## src/rtl/csm_nport_if.sv

```systemverilog
// Bundle of per-port command and response signals for the N-port shared-memory controller.
// The lock-release strobe is named release_lock because "release" is a reserved word.
interface csm_nport_if #(
  parameter int NPORTS = 4,
  parameter int DATA_W = 8
);
  logic [NPORTS*DATA_W-1:0] in_ad;
  logic [NPORTS-1:0]        rw;
  logic [NPORTS-1:0]        enable;
  logic [NPORTS-1:0]        hold;
  logic [NPORTS-1:0]        release_lock;
  logic [NPORTS-1:0]        ack;
  logic [NPORTS*DATA_W-1:0] out_data;
  logic [NPORTS*2-1:0]      err;

  modport master (
    output in_ad, rw, enable, hold, release_lock,
    input  ack, out_data, err
  );

  modport slave (
    input  in_ad, rw, enable, hold, release_lock,
    output ack, out_data, err
  );
endinterface

```

## src/rtl/csm_nport.sv

```systemverilog
// Lock-based N-port shared-memory controller: round-robin lock grant, muxed address/data
// reads and writes by the lock owner, and an idle-hold watchdog that reclaims the lock.
module csm_nport #(
  parameter int NPORTS       = 4,
  parameter int DATA_W       = 8,
  parameter int DEPTH        = 16,
  parameter int HOLD_TIMEOUT = 32
) (
  input  logic        clk,
  input  logic        reset_n,
  csm_nport_if.slave  bus
);
  localparam int ADDR_W = $clog2(DEPTH);
  localparam int PORT_W = $clog2(NPORTS);
  localparam int CNT_W  = $clog2(HOLD_TIMEOUT + 2);

  generate
    if (ADDR_W > DATA_W || NPORTS < 2 || NPORTS > 8) begin : g_bad_params
      $error("csm_nport: illegal parameters (need 2<=NPORTS<=8 and clog2(DEPTH)<=DATA_W)");
    end
  endgenerate

  typedef enum logic [1:0] {IDLE, GRANT, WDATA} state_t;

  state_t              state;
  logic [PORT_W-1:0]   owner;
  logic [PORT_W-1:0]   rr_ptr;
  logic [PORT_W-1:0]   pick;
  logic [PORT_W-1:0]   idx;
  logic                pick_valid;
  logic [CNT_W-1:0]    wd_cnt;
  logic [ADDR_W-1:0]   wr_addr;
  logic [DATA_W-1:0]   mem   [DEPTH];
  logic [DATA_W-1:0]   ad    [NPORTS];
  logic [DATA_W-1:0]   rdata [NPORTS];
  logic [NPORTS-1:0]   ack_set;
  logic [NPORTS-1:0]   ack_q;
  logic [1:0]          err_next [NPORTS];
  logic [1:0]          err_q    [NPORTS];
  logic                own_en;
  logic                own_rel;
  logic                evict;
  logic                is_owner;

  for (genvar i = 0; i < NPORTS; i++) begin : g_port
    assign ad[i]                            = bus.in_ad[i*DATA_W +: DATA_W];
    assign bus.out_data[i*DATA_W +: DATA_W] = rdata[i];
    assign bus.err[2*i +: 2]                = err_q[i];
  end
  assign bus.ack = ack_q;

  // Round-robin search: walk from the port after rr_ptr, wrapping, first holder wins.
  always_comb begin
    pick_valid = 1'b0;
    pick       = rr_ptr;
    idx        = rr_ptr;
    for (int k = 0; k < NPORTS; k++) begin
      idx = (idx == PORT_W'(NPORTS - 1)) ? '0 : idx + PORT_W'(1);
      if (!pick_valid && bus.hold[idx]) begin
        pick_valid = 1'b1;
        pick       = idx;
      end
    end
  end

  // An error on a port masks that port's ack in the same cycle; the access itself still
  // takes effect, so ack and err never coincide.
  always_comb begin
    own_en   = bus.enable[owner];
    own_rel  = bus.release_lock[owner];
    evict    = (HOLD_TIMEOUT != 0) && (state == GRANT) && !own_en && !own_rel &&
               (wd_cnt == CNT_W'(HOLD_TIMEOUT - 1));
    ack_set  = '0;
    is_owner = 1'b0;
    case (state)
      IDLE:    if (pick_valid) ack_set[pick] = 1'b1;
      GRANT:   if (own_en && bus.rw[owner]) ack_set[owner] = 1'b1;
      WDATA:   ack_set[owner] = 1'b1;
      default: ;
    endcase
    for (int i = 0; i < NPORTS; i++) begin
      is_owner    = (state != IDLE) && (owner == PORT_W'(i));
      err_next[i] = 2'b00;
      if (bus.enable[i] && !is_owner)
        err_next[i] = 2'b01;
      if (bus.release_lock[i] && (!is_owner || state == WDATA || bus.enable[i]))
        err_next[i] = 2'b11;
      if (evict && is_owner)
        err_next[i] = 2'b10;
    end
  end

  always_ff @(posedge clk or negedge reset_n) begin
    if (!reset_n) begin
      state   <= IDLE;
      owner   <= '0;
      rr_ptr  <= PORT_W'(NPORTS - 1);
      wd_cnt  <= '0;
      wr_addr <= '0;
      ack_q   <= '0;
      for (int i = 0; i < NPORTS; i++) begin
        err_q[i] <= 2'b00;
        rdata[i] <= '0;
      end
    end else begin
      for (int i = 0; i < NPORTS; i++) begin
        err_q[i] <= err_next[i];
        ack_q[i] <= ack_set[i] && (err_next[i] == 2'b00);
      end
      case (state)
        IDLE: begin
          if (pick_valid) begin
            owner  <= pick;
            rr_ptr <= pick;
            wd_cnt <= '0;
            state  <= GRANT;
          end
        end
        GRANT: begin
          if (own_en) begin
            wd_cnt <= '0;
            if (bus.rw[owner]) begin
              rdata[owner] <= mem[ad[owner][ADDR_W-1:0]];
            end else begin
              wr_addr <= ad[owner][ADDR_W-1:0];
              state   <= WDATA;
            end
          end else if (own_rel || evict) begin
            state <= IDLE;
          end else if (HOLD_TIMEOUT != 0) begin
            wd_cnt <= wd_cnt + CNT_W'(1);
          end
        end
        WDATA:   state <= GRANT;
        default: state <= IDLE;
      endcase
    end
  end

  // The array has no reset; an async reset during WDATA leaves state IDLE so no write lands.
  always_ff @(posedge clk) begin
    if (state == WDATA)
      mem[wr_addr] <= ad[owner];
  end
endmodule

```

## src/flat_wrapper.sv

```systemverilog
// flat-port wrapper written by rule: the top's interface ports become plain ports
module csm_nport_flat 
#(
  parameter int NPORTS       = 4,
  parameter int DATA_W       = 8,
  parameter int DEPTH        = 16,
  parameter int HOLD_TIMEOUT = 32
)
  (clk, reset_n, bus_in_ad, bus_rw, bus_enable, bus_hold, bus_release_lock, bus_ack, bus_out_data, bus_err);
  csm_nport_if #(.NPORTS(NPORTS), .DATA_W(DATA_W)) bus_i ();
  input  logic clk;
  input  logic reset_n;
  input wire logic [$bits(bus_i.in_ad)-1:0] bus_in_ad;
  input wire logic [$bits(bus_i.rw)-1:0] bus_rw;
  input wire logic [$bits(bus_i.enable)-1:0] bus_enable;
  input wire logic [$bits(bus_i.hold)-1:0] bus_hold;
  input wire logic [$bits(bus_i.release_lock)-1:0] bus_release_lock;
  output wire logic [$bits(bus_i.ack)-1:0] bus_ack;
  output wire logic [$bits(bus_i.out_data)-1:0] bus_out_data;
  output wire logic [$bits(bus_i.err)-1:0] bus_err;
  assign bus_i.in_ad = bus_in_ad;
  assign bus_i.rw = bus_rw;
  assign bus_i.enable = bus_enable;
  assign bus_i.hold = bus_hold;
  assign bus_i.release_lock = bus_release_lock;
  assign bus_ack = bus_i.ack;
  assign bus_out_data = bus_i.out_data;
  assign bus_err = bus_i.err;
  csm_nport #(.NPORTS(NPORTS), .DATA_W(DATA_W), .DEPTH(DEPTH), .HOLD_TIMEOUT(HOLD_TIMEOUT)) u_core (.clk(clk), .reset_n(reset_n), .bus(bus_i));
endmodule
```

## config.mk

```make
export PLATFORM = ihp-sg13g2
export DESIGN_NAME = csm_nport_flat
export DESIGN_NICKNAME = d
export VERILOG_FILES = /design/src/rtl/csm_nport_if.sv /design/src/rtl/csm_nport.sv /design/src/flat_wrapper.sv
export SDC_FILE = /design/constraint.sdc
export NUM_CORES = 1
export LEC_CHECK = 0
export ABC_AREA = 1
export BUFFER_PORTS_ARGS = -buffer_cell sg13g2_buf_2
export CORE_MARGIN = 20
export CORE_UTILIZATION = 54
export CTS_CLUSTER_SIZE = 4
export DETAILED_ROUTE_END_ITERATION = 12
export PLACE_DENSITY = 0.87
export SLEW_MARGIN = 20
export SYNTH_ARGS = -nofsm -noshare
export SYNTH_HDL_FRONTEND = slang
export SYNTH_SLANG_ARGS = --single-unit
```

## constraint.sdc

```tcl
create_clock -name clk -period 1.3 [get_ports clk]
set_input_delay 0.39 -clock clk [delete_from_list [all_inputs] [get_ports clk]]
set_output_delay 0.39 -clock clk [all_outputs]
set_load 0.03 [all_outputs]
```

## ihp-sg13g2_excerpts/config.mk

```make
# Excerpt of ihp-sg13g2/config.mk
# A value set with ?= is a default, which the design's own settings replace.
export DONT_USE_CELLS += \
sg13g2_lgcp_1 \
sg13g2_sighold \
sg13g2_slgcp_1 \
sg13g2_dfrbp_2
export MIN_ROUTING_LAYER    ?= Metal2
export MAX_ROUTING_LAYER    ?= Metal5
```

## ihp-sg13g2_excerpts/tech.lef

```lef
# Excerpt of ihp-sg13g2/lef/sg13g2_tech.lef
LAYER Metal2
  TYPE ROUTING ;
  DIRECTION VERTICAL ;
  PITCH 0.48 ;
  WIDTH 0.20 ;
END Metal2
LAYER Metal3
  TYPE ROUTING ;
  DIRECTION HORIZONTAL ;
  PITCH 0.42 ;
  WIDTH 0.20 ;
END Metal3
LAYER Metal4
  TYPE ROUTING ;
  DIRECTION VERTICAL ;
  PITCH 0.48 ;
  WIDTH 0.20 ;
END Metal4
LAYER Metal5
  TYPE ROUTING ;
  DIRECTION HORIZONTAL ;
  PITCH 0.42 ;
  WIDTH 0.20 ;
END Metal5
# Excerpt of ihp-sg13g2/lef/sg13g2_stdcell.lef
SITE CoreSite
  CLASS CORE ;
  SIZE 0.48 BY 3.78 ;
END CoreSite
```

## ihp-sg13g2_excerpts/setRC.tcl

```tcl
# Excerpt of ihp-sg13g2/setRC.tcl
# Resistance in kohm and capacitance in pF, per um of wire. Final timing uses extracted values instead.
set_layer_rc -layer Metal2 -resistance 2.53519E-03 -capacitance 1.69121E-04
set_layer_rc -layer Metal3 -resistance 1.54329E-03 -capacitance 1.82832E-04
set_layer_rc -layer Metal4 -resistance 6.31424E-04 -capacitance 1.66454E-04
set_layer_rc -layer Metal5 -resistance 6.84051E-04 -capacitance 8.57431E-05
set_wire_rc -signal -resistance 2.07259E-03 -capacitance 1.73072E-04
set_wire_rc -clock -resistance 2.48603E-03 -capacitance 1.44812E-04
```

## ihp-sg13g2_excerpts/cells.lib

```liberty
/* Parts of the Liberty data used for synthesis and timing (excerpt, values as in the source). It
   holds, for a selection of cell families, the type with the most instances after synthesis of the
   first run. Some cells of the worst setup path after synthesis of the first run are included. Some
   of that path's arcs have their delay table, with only the index points near the path's slews and
   loads. Further tables are examples, with their first few index points only. Other cells,
   attributes and tables are omitted. */
/* ihp-sg13g2/lib/sg13g2_stdcell_typ_1p20V_25C.lib */
library (sg13g2_stdcell_typ_1p20V_25C) {
  delay_model : table_lookup;
  capacitive_load_unit (1,pf);
  leakage_power_unit : "1pW";
  time_unit : "1ns";
  voltage_unit : "1V";
  nom_temperature : 25;
  nom_voltage : 1.2;
  operating_conditions (sg13g2_stdcell_typ_1p20V_25C) {
    process : 1;
    temperature : 25;
    voltage : 1.2;
  }
  lu_table_template (TIMING_DELAY_7x7ds1) {
    variable_1 : input_net_transition;
    variable_2 : total_output_net_capacitance;
  }
  power_lut_template (passive_POWER_7x1ds1) {
    variable_1 : input_transition_time;
  }
  cell (sg13g2_buf_8) {
    area : 23.5872;
    pin (X) {
      direction : "output";
      function : "A";
      timing () {
        related_pin : "A";
        timing_sense : positive_unate;
        timing_type : combinational;
        cell_rise (TIMING_DELAY_7x7ds1) {
          index_1 ("0.0966, 0.174");
          index_2 ("0.001, 0.1872, 0.312");
          values ( \
            "0.0936785, 0.167695, 0.211413", \
            "0.118276, 0.194256, 0.23788" \
          );
        }
      }
    }
    pin (A) {
      direction : "input";
      capacitance : 0.00856578;
    }
  }
  cell (sg13g2_dfrbpq_1) {
    area : 48.9888;
    cell_leakage_power : 510.516;
    pin (Q) {
      direction : "output";
      function : "IQ";
    }
    pin (CLK) {
      direction : "input";
      capacitance : 0.00276968;
      internal_power () {
        rise_power (passive_POWER_7x1ds1) {
          index_1 ("0.0186, 0.0966, 0.174");
          values ( \
            "0.0110468, 0.0106605, 0.0106869" \
          );
        }
      }
    }
    pin (D) {
      direction : "input";
      capacitance : 0.00141962;
    }
    pin (RESET_B) {
      direction : "input";
      capacitance : 0.00508666;
    }
    ff (IQ,IQN) {
      clear : "RESET_B'";
      clocked_on : "CLK";
      next_state : "D";
    }
  }
  cell (sg13g2_inv_1) {
    area : 5.4432;
    pin (Y) {
      direction : "output";
      function : "!(A)";
      timing () {
        related_pin : "A";
        timing_sense : negative_unate;
        timing_type : combinational;
        cell_rise (TIMING_DELAY_7x7ds1) {
          index_1 ("0.0186, 0.0966, 0.174");
          index_2 ("0.001, 0.0234, 0.039");
          values ( \
            "0.0205647, 0.0848969, 0.128137", \
            "0.0398334, 0.127379, 0.172342", \
            "0.0494593, 0.16103, 0.211237" \
          );
        }
      }
    }
    pin (A) {
      direction : "input";
      capacitance : 0.00286745;
    }
  }
  cell (sg13g2_nand2_1) {
    area : 7.2576;
    cell_leakage_power : 81.2456;
    pin (Y) {
      direction : "output";
      function : "!(A*B)";
    }
    pin (A) {
      direction : "input";
      capacitance : 0.00288593;
    }
    pin (B) {
      direction : "input";
      capacitance : 0.00297812;
    }
  }
  cell (sg13g2_nand3_1) {
    area : 9.072;
    pin (Y) {
      direction : "output";
      function : "!(A*B*C)";
      timing () {
        related_pin : "C";
        timing_sense : negative_unate;
        timing_type : combinational;
        cell_fall (TIMING_DELAY_7x7ds1) {
          index_1 ("0.0186, 0.0966");
          index_2 ("0.001, 0.0234, 0.039");
          values ( \
            "0.0571511, 0.192513, 0.285443", \
            "0.0828929, 0.223763, 0.317191" \
          );
        }
      }
    }
    pin (A) {
      direction : "input";
      capacitance : 0.00287977;
    }
    pin (B) {
      direction : "input";
      capacitance : 0.00300949;
    }
    pin (C) {
      direction : "input";
      capacitance : 0.00297917;
    }
  }
  cell (sg13g2_o21ai_1) {
    area : 9.072;
    cell_leakage_power : 126.64;
    pin (Y) {
      direction : "output";
      function : "!((A1+A2)*B1)";
      timing () {
        related_pin : "A1";
        timing_sense : negative_unate;
        timing_type : combinational;
        cell_fall (TIMING_DELAY_7x7ds1) {
          index_1 ("0.0186, 0.0966");
          index_2 ("0.001, 0.0234");
          values ( \
            "0.0463427, 0.141384", \
            "0.0732122, 0.176555" \
          );
        }
      }
    }
    pin (A1) {
      direction : "input";
      capacitance : 0.00337155;
    }
    pin (A2) {
      direction : "input";
      capacitance : 0.0033406;
    }
    pin (B1) {
      direction : "input";
      capacitance : 0.00320963;
    }
  }
}
```

* Yosys cells after proc, flatten, opt, wreduce, memory -nomap -nowiden
Memories as Yosys holds them, arrays and structs flattened.
Cells that the tools add are included.
** Cells by class
- Equal/unequal tests :: 14
- Bitwise gates (word level) :: 2
- Muxes and demuxes :: 62
- Magnitude comparators :: 10
- Reduce and logical (&&, ||, !) cells :: 61
- Add/sub/neg operators :: 5
** Operators with widths (number)
- 2-bit 2-to-1 mux :: 20
- 32-bit bitwise mux :: 1
- 1-bit logical AND :: 30
- 8-bit 2-to-1 mux :: 3
- 1-bit 2-to-1 mux :: 19
- 2-bit by 3-bit < comparator with 1-bit output, second input constant :: 6
- 6-bit 2-to-1 mux :: 3
- 8-bit binary-select mux with 2-bit select :: 1
- 8-bit demux with 2-bit select :: 1
- 1-bit binary-select mux with 2-bit select :: 7
- 2-bit == test, second input constant :: 7
- 2-bit logical NOT :: 6
- 4-bit one-hot mux with 3 select lines :: 1
- 6-bit one-hot mux with 2 select lines :: 1
- 3-bit AND reduction :: 4
- 1-bit logical NOT :: 9
- 1-bit logical OR :: 9
- 2-bit by 1-bit adder with 2-bit output, second input constant :: 4
- 4-bit 2-to-1 mux :: 2
- 6-bit by 1-bit adder with 6-bit output, second input constant :: 1
- 6-bit by 5-bit == test with 1-bit output, second input constant :: 1
- 3-bit by 2-bit inequality test with 1-bit output, second input constant :: 2
- 2-bit one-hot mux with 3 select lines :: 1
- 1-bit demux with 2-bit select :: 2
- other kinds (10) :: 13
** Word-level totals
- Memory bits (writable) :: 128
- Flip-flop bits (word level) :: 60
- Input bits :: 50
- Output and inout bits :: 44
- Logic and storage cells :: 169
- Memories :: 1
** Memories
- u_core.mem :: depth 16, width 8, read ports 1, clocked after memory_dff 0, wr ports 1, RTL line csm_nport.sv:33 : logic [DATA_W-1:0] mem [DEPTH];

* Depth between registers and ports, before layout
Gate-level depths: netlist of the first run.
- Word-level depth :: 21
- Mapped depth :: 15
- Depth with buffers taken out :: 13

* Least setup slack after synthesis of the first run
OpenSTA, ideal clock, no wires.
- Path type :: in2reg
- Start point :: input port bus_in_ad[16]
- End point :: register u_core.rdata (netlist bit u_core.bus.out_data[10])
- Path buffers :: 1
- Cell stages on the path :: 10
- Slack :: 0.044 ns
- Arrival time :: 1.139 ns
- Cells stage by stage :: inv_1 > o21ai_1 > nor2_2 > buf_8 > nand3_1 > nand3_1 > nand3_1 > nand2_2 > nand2_1 > nand2_1
** On the way
- Word-level cells in the longest chain between the ends :: 5
** RTL lines
- start, declared :: RTL line flat_wrapper.sv:13 : input wire logic [$bits(bus_i.in_ad)-1:0] bus_in_ad;
- 8-bit binary-select mux with 2-bit select :: RTL line csm_nport.sv:123 : rdata[owner] <= mem[ad[owner][ADDR_W-1:0]];
- 8-bit 2-to-1 mux (not written as such) (2 in series) :: RTL line csm_nport.sv:123
- memory read 16 x 8 bit
- 32-bit bitwise mux :: RTL line csm_nport.sv:123
- end signal, assigned by index :: RTL line csm_nport.sv:123
- end, declared :: RTL line csm_nport.sv:35 : logic [DATA_W-1:0] rdata [NPORTS];
Every way passes these cells. The select of a mux whose other input is x is not followed.
A chain may end at the register's enable or synchronous reset.

* Worst setup path after layout of the first run
- Start point :: register u_core.owner[0]
- End point :: register u_core.rdata (netlist bit u_core.bus.out_data[28])
** On the way
- Word-level cells in the longest chain between the ends :: 6
** RTL lines
- start, declared :: RTL line csm_nport.sv:26 : logic [PORT_W-1:0] owner;
- start signal, assigned :: RTL line csm_nport.sv:113 : owner <= pick;
- 2-bit inverter with 3-bit output (not written as such) :: RTL line csm_nport.sv:123
- 8-bit binary-select mux with 2-bit select (tied with other cells) :: RTL line csm_nport.sv:123
- 8-bit 2-to-1 mux (not written as such) or 1-bit logical AND (tied branches) :: RTL line csm_nport.sv:123
- 8-bit 2-to-1 mux (not written as such) :: RTL line csm_nport.sv:123
- memory read 16 x 8 bit or 8-bit demux with 2-bit select (tied branches)
- 32-bit bitwise mux :: RTL line csm_nport.sv:123
Several ways; a longest one is shown, not always the timed one. The select of a mux whose other input is x is not followed.

* Use of the excerpt's cells after synthesis of the first run
** Cells by type
- nand2_1 :: number 300, area of all instances 2177.3 um2
- dfrbpq_1 :: number 188, area of all instances 9209.9 um2
- nand3_1 :: number 119, area of all instances 1079.6 um2
- o21ai_1 :: number 95, area of all instances 861.8 um2
- inv_1 :: number 90, area of all instances 489.9 um2
- buf_8 :: number 23, area of all instances 542.5 um2
- types not in the excerpt (26) :: number 358, area of all instances 3582.9 um2
- total :: number 1173, area of all instances 17943.8 um2

* Worst setup path after synthesis of the first run, arc by arc
OpenSTA, ideal clock, no wires.
** Start of the path
- Path type :: in2reg
- Input arrival :: 0.3900 ns
** Arc by arc
- inv_1 :: timing arc A -> Y, edges fall -> rise, input transition 0.0000 ns, output load 0.0035 pF, cell delay 0.0224 ns
- o21ai_1 :: timing arc A1 -> Y, edges rise -> fall, input transition 0.0185 ns, output load 0.0114 pF, cell delay 0.0905 ns
- nor2_2 :: timing arc A -> Y, edges fall -> rise, input transition 0.0850 ns, output load 0.0348 pF, cell delay 0.1661 ns
- buf_8 :: timing arc A -> X, edges rise -> rise, input transition 0.1610 ns, output load 0.0310 pF, cell delay 0.1263 ns
- nand3_1 :: timing arc C -> Y, edges rise -> fall, input transition 0.0353 ns, output load 0.0029 pF, cell delay 0.0743 ns
- nand3_1 :: timing arc B -> Y, edges fall -> rise, input transition 0.0509 ns, output load 0.0031 pF, cell delay 0.0476 ns
- nand3_1 :: timing arc B -> Y, edges rise -> fall, input transition 0.0359 ns, output load 0.0055 pF, cell delay 0.0865 ns
- nand2_2 :: timing arc B -> Y, edges fall -> rise, input transition 0.0739 ns, output load 0.0117 pF, cell delay 0.0603 ns
- nand2_1 :: timing arc A -> Y, edges rise -> fall, input transition 0.0470 ns, output load 0.0028 pF, cell delay 0.0467 ns
- nand2_1 :: timing arc A -> Y, edges fall -> rise, input transition 0.0343 ns, output load 0.0014 pF, cell delay 0.0282 ns
** End of the path
- Arrival time :: 1.1389 ns
- Required time :: 1.1829 ns
- Slack :: 0.0440 ns

==> flow_summary.toml, run 1 <==
[floorplanning]
io_pins = 94
tapcell.inserted = 0
rows = 47
start_util_pct = 55.5
dieWidth_um = 222
dieArea_um2 = 49400
die_h_um = 222
core-area_um2 = 32300

[setup_path]
crit_type = "register to register"
cp_max_fo = 8
r2r_cells = 16
r2r_end = "u_core.bus.out_data[28]$_DFFE_PN0P_"
required_ps = 1560
critical_path_arrival_ps = 2150
start_kind = "register"
endpoint_kind = "register"
critPathLaunch = "u_core.owner[0]$_DFFE_PN0P_"
r2r_slack_ps = -590
r2r_start = "u_core.owner[0]$_DFFE_PN0P_"

[synthesis]
synth_warnings = 1
yosysMostFrequentCell = "nand2_1"
netlist-cell-type-count = 32
netlist.area_leader.share_pct = 51.3
yosys_register_bits = 188
synth_common_cells = "nand2_1, dfrbpq_1, nand3_1"
yosys.area.top_type = "dfrbpq_1"
syn-mean-instance-area_um2 = 15.3
synth_area_leaders = "dfrbpq_1, nand2_1, nand3_1"
seq_area_frac_synth_pct = 51.3
synthCells = 1173
synth_ff_type = "dfrbpq_1"
synth_area_um2 = 17900

[sta]
drv_fanout = 1
max_freq_mhz = 529
finalSetupTns_ps = -26620
period_share_pct = 145
period_needed_ps = 1890
fin_ws_ps = -591
finalSetupViolations = 143
rsz0062_at_grt = "true"
fin_worst_skew_ps = 15.0
slew_headroom_pct = 90.3
worst_pin_slew_ps = 242
hold_viol_final = 0
whs_ps = 247
slew_viol_final = 0

[flow_run]
cap_violations = 0

[clock_network]
clock_latency_ps = 390
cts_hold_buf = 0
h-tree-depth = 5
cts_root_buffer = "buf_8"
clockBufferDepth = 3
clkTransAtPathRegs_ps = 30
cts_tree = "built"
cts_sinks = 188
numCtsBuffers = 49

[placed_design]
globalplace.congestion = 0.500
io_buffer_count = 93
dp_hpwl_um = 29500

[run_status]
violations = "max-fanout violations, negative setup slack"
status = "complete, but fails checks"

[global_routing]
grt.total_usage_pct = 11.6
grt_pass1_vias = 9206
gr-total-overflow = 0
grt_max_degree = 17
grt_first_pass_wirelength_um = 65200
antenna_found_initial = 0

[finish]
drive_gt1_share_pct = 31.3
syn2layout_area_growth_pct = 35.4
n_antenna_cell = 0
nets = 1675

[drt]
remaining_drc_errors = 0
viasPerCell = 6.75
routed.top_layer = "Metal5"
dr.pass1.iters = 5
wl_metal4_um = 10000
wl_metal3_um = 20900
wirelength_um = 56300
drt-metal2-wl_um = 25100
num_vias = 10979
wire_per_inst_um = 34.6
ant_nets = 0
drt_iter0_drc = 1283

[hold_path]
hold_class = "input pin to register"
min_path_cells = 3
hp-start = "bus_release_lock[1]"
hold_end = "u_core.bus.err[3]$_DFF_PN0_"

[power]
power_mw = 31.0
power_density_nw_per_um2 = 1280
power.leakage_nw = 773
ir_worst_vdd_mv = 18.9
-- through the flow --
| step | cell area (µm²) | instances | worst slack (ps) | util [%] |
|---|---|---|---|---|
| after detailed placement | 21000 | 1528 | -469 | 65.0 |
| final | 24300 | 1627 | -591 | 75.2 |
| after floorplan | 18900 | 1300 | 44.0 | - |
| after global routing | 24300 | 1627 | -690 | 75.2 |
| after CTS | 22900 | 1592 | -430 | 70.8 |
| after global placement | 21000 | 1528 | -401 | 65.0 |
-- power breakdown --
group | switching, mW | internal, mW | total [mW]
logic | 8.06 | 6.10 | 14.2
clock network | 1.99 | 3.67 | 5.66
registers | 0.799 | 10.4 | 11.2
-- flip-flops by register name (all words and copies together) (netlist names) --
signal and cells:
u_core.bus.err 8, u_core.rr_ptr 2, u_core.bus.ack 4, u_core.state 2, u_core.owner 2, u_core.wr_addr 4
u_core.wd_cnt 6, u_core.mem 128, u_core.bus.out_data 32
-- metal layers --
metal | up-vias | GRT usage, %
Metal4 | 31 | 1.37
Metal1 | 4684 | -
Metal5 | - | 0
Metal3 | 1187 | 16.8
Metal2 | 5077 | 29.7
-- worst max-delay path by stage --
stage | slack (ps) | end
4_1_cts | -430 | u_core.bus.out_data[18]$_DFFE_PN0P_
6_report | -590 | u_core.bus.out_data[28]$_DFFE_PN0P_
3_3_place_gp | -400 | u_core.bus.out_data[0]$_DFFE_PN0P_
2_1_floorplan | 40 | u_core.bus.out_data[10]$_DFFE_PN0P_
3_5_place_dp | -470 | u_core.bus.out_data[13]$_DFFE_PN0P_
5_1_grt | -690 | u_core.bus.out_data[28]$_DFFE_PN0P_
-- kinds of logic after synthesis --
logic type | count (synthesis) | synth area share, %
AO/OA/AOI/OAI | 177 | 9.32
XOR/XNOR | 4 | 0.324
buffers and inverters | 177 | 10.1
flip-flops | 188 | 51.3
multiplexers | 8 | 0.809
other | 1 | 0.0404
AND/OR/NAND/NOR | 618 | 28.1
-- layout make-up --
class | instances | area (µm²)
clock buffers | 49 | 1500
clock inverters | 4 | 21.8
fillers | 1090 | 8030
inverters | 109 | 735
multi-input cells | 807 | 7540
flip-flops and latches | 188 | 9220
tie cells | 128 | 929
repair buffers | 342 | 4350
-- critical path, stage by stage (launching register included) --
cell	delay, ps
dfrbpq_2	210
buf_1	90
nor2_2	100
nand2_1	110
o21ai_1	120
buf_1	130
inv_2	30
nand2_2	70
buf_8	110
buf_8	70
nand3_1	110
nand2_1	100
nand2_1	90
nand3_1	100
nand2_2	180
nand2_2	90
nand2_2	60
-- cell usage in the layout (no fill, tap or decap), types with 22 or more instances in the layout --
master	instances
buf_2	136
a21oi_2	22
nand2_2	157
nand2_1	170
tiehi	128
buf_16	31
nor2_1	62
o21ai_1	95
nand3_1	119
dfrbpq_1	185
buf_1	120
nand2b_1	63
a21oi_1	43
inv_1	93
nor2_2	26
buf_8	92
-- timing repair --
action / CTS / global route
endpoints found under the hold margin: 0 / 0
setup buffers: 11 / 41
gates resized for setup: 61 / 198
pin swaps: 28 / 80
endpoints found under the setup margin: 140 / 163
Note: power is estimated with default switching activity, not from simulation.
==> inputs of run 2 (changes only) <==
--- a/config.mk
+++ b/config.mk
@@ -8,10 +8,11 @@
 export ABC_AREA = 1
 export BUFFER_PORTS_ARGS = -buffer_cell sg13g2_buf_2
 export CORE_MARGIN = 20
-export CORE_UTILIZATION = 54
+export CORE_UTILIZATION = 49
+export CTS_BUF_LIST = sg13g2_buf_8
 export CTS_CLUSTER_SIZE = 4
 export DETAILED_ROUTE_END_ITERATION = 12
-export PLACE_DENSITY = 0.87
+export PLACE_DENSITY = 0.8
 export SLEW_MARGIN = 20
 export SYNTH_ARGS = -nofsm -noshare
 export SYNTH_HDL_FRONTEND = slang
==> constraint.sdc (replaced) <==
create_clock -name clk -period 1.55 [get_ports clk]
set_input_delay 0.465 -clock clk [delete_from_list [all_inputs] [get_ports clk]]
set_output_delay 0.465 -clock clk [all_outputs]
set_load 0.03 [all_outputs]
==> run 2 against run 1 <==
Effect of this change: power decreased by 28%; routed wire length decreased by 33%; critical path depth grew 1; core utilization shrank 12 points; the run still ends with max-fanout violations, negative setup slack unresolved; count of clock-buffer cells in the layout unchanged; critical path type unchanged; sequential cell count is the same; sequential power down 18%.
==> flow_summary.toml, run 2 (same netlist as run 1, synthesis figures left out) <==
[drt]
num_vias = 8938
drt_iter0_drc = 571
wire_per_inst_um = 24.3
viasPerCell = 5.76
wirelength_um = 37700
ant_nets = 0
dr.pass1.iters = 6
remaining_drc_errors = 0

[finish]
n_antenna_cell = 0
syn2layout_area_growth_pct = 24.5
final_cells = 1552
layout_common_cells = "nand2_1, dfrbpq_1, tiehi"
top_register = "u_core.mem"
nets = 1600
final_common_cell = "nand2_1"
drive_gt1_share_pct = 23.1
fillers = 1741
largest_reg_flops = 128

[power]
power.leakage_nw = 986
ir_worst_vdd_mv = 18.3
power_density_nw_per_um2 = 994

[run_status]
status = "complete, but fails checks"
violations = "max-fanout violations, negative setup slack"

[sta]
drv_fanout = 1
slew_headroom_pct = 86.0
slew_viol_final = 0
period_needed_ps = 1610
worst_pin_slew_ps = 351
hold_viol_final = 0
max_freq_mhz = 619
whs_ps = 286
finalSetupViolations = 27
rsz0062_at_grt = "true"
fin_ws_ps = -64.2
fin_worst_skew_ps = 6.36
period_share_pct = 104

[clock_network]
cts_hold_buf = 0
clock_latency_ps = 310
cts_sinks = 188
clkTransAtPathRegs_ps = 30
clockBufferDepth = 3
h-tree-depth = 5
numCtsBuffers = 49
cts_root_buffer = "buf_8"
cts_tree = "built"

[global_routing]
grt_pass1_vias = 8602
grt_max_degree = 17
gr-total-overflow = 0
grt.total_usage_pct = 8.95
grt_first_pass_wirelength_um = 56800
antenna_found_initial = 0

[floorplanning]
io_pins = 94
rows = 49
start_util_pct = 50.7
core-area_um2 = 35400
dieWidth_um = 231
die_h_um = 231
dieArea_um2 = 53500
tapcell.inserted = 0

[placed_design]
globalplace.congestion = 0.620
io_buffer_count = 93
dp_hpwl_um = 28000
dp.cells = 1477

[setup_path]
endpoint_kind = "register"
start_kind = "register"
critical_path_arrival_ps = 1810
required_ps = 1740
crit_type = "register to register"
cp_max_fo = 6

[flow_run]
cap_violations = 0

[hold_path]
hold_class = "register to register"
-- run 2: changes by cell type in the layout (fill, tap and decap cells not counted), sizes merged --
cell  delta
buf     -75
-- run 2: path summary, 6_finish.rpt --
path	startpoint	to	slack, ps	cells after the start
max	u_core.owner[0]$_DFFE_PN0P_	u_core.bus.out_data[25]$_DFFE_PN0P_	-60	17
min	u_core.wd_cnt[5]$_DFFE_PN0P_	u_core.wd_cnt[5]$_DFFE_PN0P_	290	2
min reg2reg	u_core.wd_cnt[5]$_DFFE_PN0P_	u_core.wd_cnt[5]$_DFFE_PN0P_	290	2
min in group asynchronous	reset_n	u_core.bus.err[4]$_DFF_PN0_	400	1
max reg2reg	u_core.owner[0]$_DFFE_PN0P_	u_core.bus.out_data[25]$_DFFE_PN0P_	-60	17
max in group asynchronous	reset_n	u_core.bus.out_data[16]$_DFFE_PN0P_	720	3
-- run 2: layout make-up --
class                      instances  area [µm²]  area share, %
clock buffer                      49        1160           5.17
clock inverter                     4        21.8         0.0974
tie                              128         929           4.16
inverter                         109         726           3.25
sequential                       188        9220           41.2
multi-input combinational        807        7120           31.9
timing repair buffer             267        3170           14.2
-- run 2: power breakdown --
part           switching, mW  total, mW  internal (mW)
sequential             0.535       9.22           8.69
combinational           5.21       9.24           4.03
clock                   1.41       3.74           2.32
-- run 2: critical path, stage by stage (launching register included) --
cell,delay (ps)
dfrbpq_2,210
buf_8,90
inv_8,20
nand2_2,50
o21ai_1,120
buf_2,140
inv_2,40
nand2_2,50
buf_8,90
buf_2,80
buf_8,70
nand3_1,110
nand3_1,80
nand3_1,110
nand2_2,70
buf_8,90
nand2_2,40
nand2_1,40
-- run 2: what timing repair did --
action / in CTS / in global routing
gates resized for setup: 27 / 80
endpoints found under the setup margin: 32 / 43
setup buffers: 8 / 14
pin swaps: 15 / 48
-- run 2: per-layer routing --
metal	global-route usage [%]	routed length, µm
Metal2	22.3	19100
Metal5	0	0
Metal4	0	2090
Metal3	14.3	16500
-- run 2: stage by stage --
step	worst slack [ps]	power, mW	cell area [µm²]	TNS, ps	utilization (%)
after floorplan	219	14.6	18900	0	-
after global placement	-264	16.9	20300	-6780	57.4
after detailed placement	-314	17.1	20300	-8440	57.4
after CTS	-3.44	21.3	21700	-3.44	61.4
after global routing	-153	23.3	22300	-3870	63.1
final	-64.2	22.2	22300	-551	63.1
